## config.mk

```make
export PLATFORM = asap7
export DESIGN_NAME = vga_timing_gen
export DESIGN_NICKNAME = d
export VERILOG_FILES = /design/src/rtl/vga_timing_gen.sv
export SDC_FILE = /design/constraint.sdc
export NUM_CORES = 1
export LEC_CHECK = 0
export ABC_AREA = 1
export BUFFER_PORTS_ARGS = -buffer_cell BUFx2_ASAP7_75t_R
export CAP_MARGIN = 25
export CORE_ASPECT_RATIO = 1.2
export CORE_UTILIZATION = 50
export CORNER = BC
export DETAILED_ROUTE_END_ITERATION = 6
export PLACE_DENSITY = 0.73
export RECOVER_POWER = 25
export SLEW_MARGIN = 20
export SYNTH_ARGS = -nofsm -noshare
export SYNTH_HDL_FRONTEND = slang
export SYNTH_SLANG_ARGS = --single-unit
```

## constraint.sdc

```tcl
# times in ps, capacitances in fF
create_clock -name vga_clk -period 290 [get_ports vga_clk]
set_clock_uncertainty 20 [all_clocks]
set_input_delay 0 -clock vga_clk [delete_from_list [all_inputs] [get_ports vga_clk]]
set_output_delay 0 -clock vga_clk [all_outputs]
set_load 2 [all_outputs]
```

## src/rtl/vga_timing_gen.sv

```systemverilog
// 640x480@60 VGA raster timing: free-running pixel/line counters,
// visible-area flag, delayed active-low syncs and frame pacing outputs.
module vga_timing_gen #(
    parameter int unsigned H_VISIBLE  = 640,
    parameter int unsigned H_FRONT    = 16,
    parameter int unsigned H_SYNC     = 96,
    parameter int unsigned H_BACK     = 48,
    parameter int unsigned V_VISIBLE  = 480,
    parameter int unsigned V_FRONT    = 10,
    parameter int unsigned V_SYNC     = 2,
    parameter int unsigned V_BACK     = 33,
    parameter int unsigned SYNC_DELAY = 2
) (
    input  logic        vga_clk,
    input  logic        reset,
    output logic [9:0]  DrawX,
    output logic [9:0]  DrawY,
    output logic        blank,
    output logic        hs,
    output logic        vs,
    output logic        sync,
    output logic        frame_start,
    output logic [15:0] frame_count
);

    localparam int unsigned H_TOTAL = H_VISIBLE + H_FRONT + H_SYNC + H_BACK;
    localparam int unsigned V_TOTAL = V_VISIBLE + V_FRONT + V_SYNC + V_BACK;

    localparam logic [9:0] H_MAX    = 10'(H_TOTAL - 1);
    localparam logic [9:0] V_MAX    = 10'(V_TOTAL - 1);
    localparam logic [9:0] H_VIS    = 10'(H_VISIBLE);
    localparam logic [9:0] V_VIS    = 10'(V_VISIBLE);
    localparam logic [9:0] HS_START = 10'(H_VISIBLE + H_FRONT);
    localparam logic [9:0] HS_END   = 10'(H_VISIBLE + H_FRONT + H_SYNC);
    localparam logic [9:0] VS_START = 10'(V_VISIBLE + V_FRONT);
    localparam logic [9:0] VS_END   = 10'(V_VISIBLE + V_FRONT + V_SYNC);

    logic [9:0]  hcnt_q, hcnt_d;
    logic [9:0]  vcnt_q, vcnt_d;
    logic        frame_start_q, frame_start_d;
    logic [15:0] frame_count_q, frame_count_d;
    logic        h_last, v_last, frame_wrap;
    logic        hsync_raw, vsync_raw;

    always_comb begin
        h_last     = (hcnt_q == H_MAX);
        v_last     = (vcnt_q == V_MAX);
        frame_wrap = h_last && v_last;

        hcnt_d = h_last ? 10'd0 : hcnt_q + 10'd1;
        vcnt_d = vcnt_q;
        if (h_last) begin
            vcnt_d = v_last ? 10'd0 : vcnt_q + 10'd1;
        end

        frame_start_d = frame_wrap;
        frame_count_d = frame_wrap ? frame_count_q + 16'd1 : frame_count_q;
    end

    always_ff @(posedge vga_clk or posedge reset) begin
        if (reset) begin
            hcnt_q        <= 10'd0;
            vcnt_q        <= 10'd0;
            frame_start_q <= 1'b0;
            frame_count_q <= 16'd0;
        end else begin
            hcnt_q        <= hcnt_d;
            vcnt_q        <= vcnt_d;
            frame_start_q <= frame_start_d;
            frame_count_q <= frame_count_d;
        end
    end

    always_comb begin
        hsync_raw = !((hcnt_q >= HS_START) && (hcnt_q < HS_END));
        vsync_raw = !((vcnt_q >= VS_START) && (vcnt_q < VS_END));
    end

    // Syncs lag the coordinates so they line up with renderer colour output.
    generate
        if (SYNC_DELAY == 0) begin : g_no_delay
            assign hs = hsync_raw;
            assign vs = vsync_raw;
        end else begin : g_delay
            logic [SYNC_DELAY-1:0] hs_pipe_q;
            logic [SYNC_DELAY-1:0] vs_pipe_q;

            always_ff @(posedge vga_clk or posedge reset) begin
                if (reset) begin
                    hs_pipe_q <= '1;
                    vs_pipe_q <= '1;
                end else begin
                    hs_pipe_q[0] <= hsync_raw;
                    vs_pipe_q[0] <= vsync_raw;
                    for (int i = 1; i < int'(SYNC_DELAY); i++) begin
                        hs_pipe_q[i] <= hs_pipe_q[i-1];
                        vs_pipe_q[i] <= vs_pipe_q[i-1];
                    end
                end
            end

            assign hs = hs_pipe_q[SYNC_DELAY-1];
            assign vs = vs_pipe_q[SYNC_DELAY-1];
        end
    endgenerate

    assign DrawX       = hcnt_q;
    assign DrawY       = vcnt_q;
    assign blank       = (hcnt_q < H_VIS) && (vcnt_q < V_VIS);
    assign sync        = 1'b0;
    assign frame_start = frame_start_q;
    assign frame_count = frame_count_q;

endmodule

```

==> results of run 1 <==
[cells in the final DEF, fill, tap and decap left out, types with 3 or more instances in the layout]
master,Yosys,layout
BUFx2,1,54
DFFASRHQNx1,41,41
TIEHIx1,1,41
INVx1,41,41
OAI21x1,38,38
NAND2x1,28,28
XOR2x2,26,26
NOR2x1,23,23
AND3x1,10,10
NAND3x1,6,6
NOR3x1,6,6
AND2x2,5,5
AND4x1,4,4
AOI21x1,4,4
INVx2,3,3
NOR2x2,3,3
OR4x1,3,3
[kinds of logic (layout without fill, tap and decap cells)]
group / count (synthesis) / in the layout
buffers and inverters: 52 / 105
other: 2 / 42
flip-flops: 41 / 41
XOR/XNOR: 27 / 27
AND/OR/NAND/NOR: 94 / 94
AO/OA/AOI/OAI: 46 / 46
[power by group through the flow]
stage          registers, uW  logic, uW  clock network, uW
3_5_place_dp             130       10.6                  0
5_1_grt                  126       13.4                133
6_report                 126       12.2                125
3_3_place_gp             130       10.5                  0
4_1_cts                  126       12.4                128
2_1_floorplan            130       8.81                  0
[sequential cells by signal (all words and copies together), names as in the netlist]
signal,count
g_delay.hs_pipe_q,2
DrawX,10
frame_start,1
DrawY,10
g_delay.vs_pipe_q,2
frame_count,16
[Yosys cell counts (all sizes together) (2+ instances only)]
cell	count	area share, %
INV	46	5.7
DFFASRHQN	41	41
OAI21	38	12
NAND2	30	7.2
NOR2	26	6.5
XOR2	26	11
AND3	10	2.3
NAND3	7	3.3
BUF	6	1.8
NOR3	6	2.5
AND2	5	1.2
AND4	5	1.4
AOI21	4	1.2
OR4	3	0.81
AO21	2	0.46
[path summary, 6_finish.rpt]
path	end	startpoint	cells after the start	slack (ps)
min in group asynchronous	g_delay.hs_pipe_q[0]	reset	7	11
worst max register to register	frame_count[14]	DrawX[1]	6	55
worst max-delay path	frame_count[14]	DrawX[1]	6	55
worst min-delay path	g_delay.vs_pipe_q[1]	g_delay.vs_pipe_q[0]	1	10
max in group asynchronous	DrawY[3]	reset	8	186
worst min register to register	g_delay.vs_pipe_q[1]	g_delay.vs_pipe_q[0]	1	10
[critical path: stages (launching register included)]
cell	delay, ps
DFFASRHQNx1	56
NOR2x1	21
AND4x1	36
NAND2x2	32
NOR2x2	17
INVx4	20
OAI21x1	14
[layout make-up]
class,instances,area (sq um)
clock buffer,6,0.598
clock inverter,2,0.146
fill,438,29.0
inverter,46,2.14
multi-input combinational,167,19.4
sequential,41,15.5
tap,70,2.04
tie,42,1.84
timing repair buffer,51,3.75
[layer usage]
| layer | track usage, % | up-vias | routed length (um) | part of all wire, % |
|---|---|---|---|---|
| M2 | 14.4 | 1346 | 218 | 34 |
| M5 | 1.85 | 0 | 17 | 2.6 |
| M7 | 0 | - | 0 | 0 |
| M1 | - | 965 | - | - |
| M4 | 2.64 | 24 | 58 | 9.0 |
| M6 | 0 | 0 | 0 | 0 |
| M3 | 16.8 | 110 | 353 | 55 |
[metrics by stage]
stage	std cells	total power [uW]	setup WS, ps
finish	425	263	55.2
global route	425	272	46.8
CTS	425	266	55.2
detailed placement	411	140	61.4
global placement	411	140	63.5
floorplan	302	139	83.3
==> flow_summary.ini, run 1 <==
[sta]
report.final.slew_viol_count = 0
finalCritPeriodShare_pct = 81.0
setup_violations = 0
grt_setup_unrepaired = false
max_clock_freq_mhz = 4260
fin_hold_ws_ps = 10.0
final_hold_viol_count = 0
layout_min_cycle_time_ps = 235
max_slew_margin_pct = 72.3
worstMarginPinSlew_ps = 88.6
setup-tns-final_ps = 0

[drt]
drcViolationCount = 0
drtPass1Iterations = 4
ant_nets = 0
wirelength_um = 647
drt_iter0_markers = 32
route.vias.total = 2445
wire_per_inst_um = 1.52
via_per_inst = 5.75

[synthesis]
synth_warnings = 1
ys_ff_latch = 41
synth-xor-area-share_pct = 11.4
synth-main-ff-cell = DFFASRHQNx1
synth.distinct_cells = 30
synth_area_sq_um = 37.9
yosys.area_share.adder_pct = 0
synth_comb_area_leader = simple AND/OR/NAND/NOR gates
synth_simple_gate_area_share_pct = 25.8
synth_area_per_cell_sq_um = 0.145
async_flop_share_pct = 100
synth_cells = 262
synth-compound-area-share_pct = 14.0
synth-seq-area-share_pct = 41.0

[power_and_ir_drop]
p_seq_share_pct = 47.8
p_sw_uw = 84.1
p_leak_uw = 0.0236
p_per_area_nw_per_um2 = 5770
p_comb_share_pct = 4.7
intPower_uw = 178
vdd_ir_drop_max_v = 0.00233
p_clk_share_pct = 47.5
swShare_pct = 32.0

[global_routing]
overflow = 0
grt_pass1_vias = 2462
grt_max_degree = 20
grt_pass1_wl_um = 1100
grt_usage_pct = 7.37

[floorplan]
die_area_sq_um = 115
start_util_pct = 50.8
io_pins = 43
core_area_sq_um = 74.5
fp-row-count = 35
die_h_um = 11.5
die_x_um = 9.94

[place]
dp_hpwl_um = 499
io_buffers = 41
placed_cell_area_sq_um = 44.3
routabilityCongestion = 0.534

[clock_network]
holdBufCountCts = 6
cts_max_level = 2
clk_path_buf_depth = 2
ctsRootBufferMaster = BUFx2
cts_tree = done
post_cts_resized = 0
numCtsBuffers = 5
postCtsSetupBuffers = 0
clkSlewWorstSetupHoldPaths_ps = 29
cts_sinks = 41
clock_latency_ps = 41

[finish]
n_antenna_cell = 0
design_area_sq_um = 45.5
drive_gt1_share_pct = 29.6
fin_util_pct = 61.0
areaGrowthSynthToFinish_pct = 20.1
layout.nets = 356

[setup_path]
path_class = register to register
critPathMaxFanout = 17
crit_required_ps = 298
worst_setup_path_end_kind = register
worst-endpoint-arrival_ps = 242
critPathLaunchType = register

[run]
drv_cap = 0

[hold_path]
min_path_type = register to register

[outcome]
outcome = finished, final reports clean
No activity file was read; power rests on OpenSTA's default activity.
==> run 2: changes to the inputs <==
--- a/config.mk
+++ b/config.mk
@@ -12,7 +12,7 @@
 export CORE_UTILIZATION = 50
 export CORNER = BC
 export DETAILED_ROUTE_END_ITERATION = 6
-export PLACE_DENSITY = 0.73
+export PLACE_DENSITY = 0.75
 export RECOVER_POWER = 25
 export SLEW_MARGIN = 20
 export SYNTH_ARGS = -nofsm -noshare
==> constraint.sdc (replaced) <==
# times in ps, capacitances in fF
create_clock -name vga_clk -period 190 [get_ports vga_clk]
set_clock_uncertainty 20 [all_clocks]
set_input_delay 0 -clock vga_clk [delete_from_list [all_inputs] [get_ports vga_clk]]
set_output_delay 0 -clock vga_clk [all_outputs]
set_load 2 [all_outputs]
==> run 2 against run 1 <==
Net effect:
- the flow now finishes with violations (setup timing)
- sequential cell count did not move
- non-clock buffer count rose by 49
- count of clock-buffer cells in the layout rose by 2
- setup slack got worse by 64 ps
- sequential power rose by 52%
- routed wire length rose by 14%
- core utilization rose by 7.0 points
- design area rose by 11%
- largest cell class unchanged
- highest routed layer unchanged
==> flow_summary.ini, run 2 (synthesis results as in run 1) <==
[outcome]
outcome = complete, but fails checks
violations = setup timing

[drt]
wire_per_inst_um = 1.56
drt_iter0_markers = 28
drtPass1Iterations = 2
route.vias.total = 2728
wirelength_um = 739
drcViolationCount = 0
ant_nets = 0
via_per_inst = 5.74

[finish]
final_cells = 475
fillerInstances = 411
layout_common_cells = BUFx2 (54), BUFx3 (47), DFFASRHQNx1 (41), TIEHIx1 (41), INVx1 (40)
n_antenna_cell = 0
fin_util_pct = 68.0
largest_reg_flops = 16
design_area_sq_um = 50.7
final_common_cell = BUFx2
areaGrowthSynthToFinish_pct = 33.8
layout.nets = 406
multi_input_area_sq_um = 19.8
drive_gt1_share_pct = 39.5
seq_area_sq_um = 15.5

[power_and_ir_drop]
p_leak_uw = 0.0318
vdd_ir_drop_max_v = 0.00351
p_per_area_nw_per_um2 = 8510
p_total_uw = 431

[sta]
setup_violations = 1
final_hold_viol_count = 0
report.final.slew_viol_count = 0
grt_setup_unrepaired = true
layout_min_cycle_time_ps = 199
worstMarginPinSlew_ps = 53.6
max_clock_freq_mhz = 5030
finalCritPeriodShare_pct = 105
final.setup.worst_slack_ps = -8.97
max_slew_margin_pct = 83.2

[global_routing]
grt_usage_pct = 8.43
grt_pass1_wl_um = 1250
overflow = 0
grt_max_degree = 19
grt_pass1_vias = 2807

[setup_path]
crit_buf_inv = 2
critPathTopFamily = flip-flops
critPathMaxFanout = 2
worst-endpoint-arrival_ps = 179
slowest_delay_ps = 47
crit_required_ps = 170
worst_setup_path_end_kind = output port
worstPathCellList = BUFx3 > NOR2x1 > AND3x4 > NOR2x1 > OA211x2 > BUFx3
slowest_stage = DFFASRHQNx1
path_class = register to output port
critPathLaunchType = register

[floorplan]
start_util_pct = 50.8
io_pins = 43
core_area_sq_um = 74.5
die_area_sq_um = 115
fp-row-count = 35
die_h_um = 11.5
die_x_um = 9.94

[place]
placed_cell_area_sq_um = 48.3
place_inst = 453
routabilityCongestion = 0.550
io_buffers = 41
dp_hpwl_um = 553

[clock_network]
clk_path_buf_depth = 2
cts_max_level = 2
clkSlewWorstSetupHoldPaths_ps = 30
cts_tree = done
cts_sinks = 41
clock_latency_ps = 41
numCtsBuffers = 5
ctsRootBufferMaster = BUFx2

[run]
drv_cap = 0

[hold_path]
min_path_type = primary input to async pin
-- run 2: cell type report --
type                    instances  share of cell area [%]
flip-flops and latches         41                    30.7
well taps                      70                    4.03
clock buffers                   8                    1.78
repair inverters                1                   0.173
repair buffers                100                    16.3
inverters                      46                    4.32
tie cells                      42                    3.63
multi-input cells             167                    39.1
-- run 2: repair_timing --
action	CTS	global route
hold endpoints to repair	41	0
pin swaps	0	12
setup buffers	7	1
endpoints found under the setup margin	1	22
hold buffers	5	0
resized for setup	5	7
gates cloned	0	1
-- run 2: final timing paths --
check,slack (ps),cells past startpoint,from,to
max reg2reg,3,5,DrawX[1],frame_count[0]
max,-9,6,DrawY[7],blank
min in group vga_clk,8,1,g_delay.hs_pipe_q[0],g_delay.hs_pipe_q[1]
max in group asynchronous,103,7,reset,g_delay.vs_pipe_q[0]
min,6,7,reset,DrawX[5]
min reg2reg,8,1,g_delay.hs_pipe_q[0],g_delay.hs_pipe_q[1]
-- run 2: worst register-to-register path: cells and delay by family, from the launching register on --
family,cells,stage delay (ps)
xor gates and xnor gates,1,28
DFF,1,48
and+or+nand+nor,4,79
-- run 2: stage by stage --
| stage | hold slack, ps | setup WS (ps) | TNS (ps) |
|---|---|---|---|
| floorplan | 10.8 | -13.7 | -162 |
| global placement | 2.07 | 8.51 | 0 |
| detailed placement | 2.61 | 6.94 | 0 |
| CTS | 4.61 | -10.2 | -10.2 |
| global route | 6.72 | -17.2 | -40.3 |
| finish | 6.03 | -8.97 | -8.97 |
-- run 2: layer usage --
metal / part of all wire (%) / global-route usage, % / wire length, um / vias to the layer above
M1: - / - / - / 1063
M2: 32 / 15.9 / 240 / 1519
M3: 57 / 20.0 / 418 / 124
M4: 8.3 / 2.67 / 61 / 22
M5: 2.4 / 1.96 / 18 / 0
M6: 0 / 0 / 0 / 0
M7: 0 / 0 / 0 / -
-- run 2: power by group --
| part | total, uW | switching (uW) | internal, uW | leakage (uW) |
|---|---|---|---|---|
| Sequential | 192 | 0 | 192 | 0.00430 |
| Clock | 221 | 107 | 113 | 0.000718 |
| Combinational | 18.9 | 15.7 | 3.20 | 0.0268 |
| Total | 431 | 123 | 308 | 0.0318 |
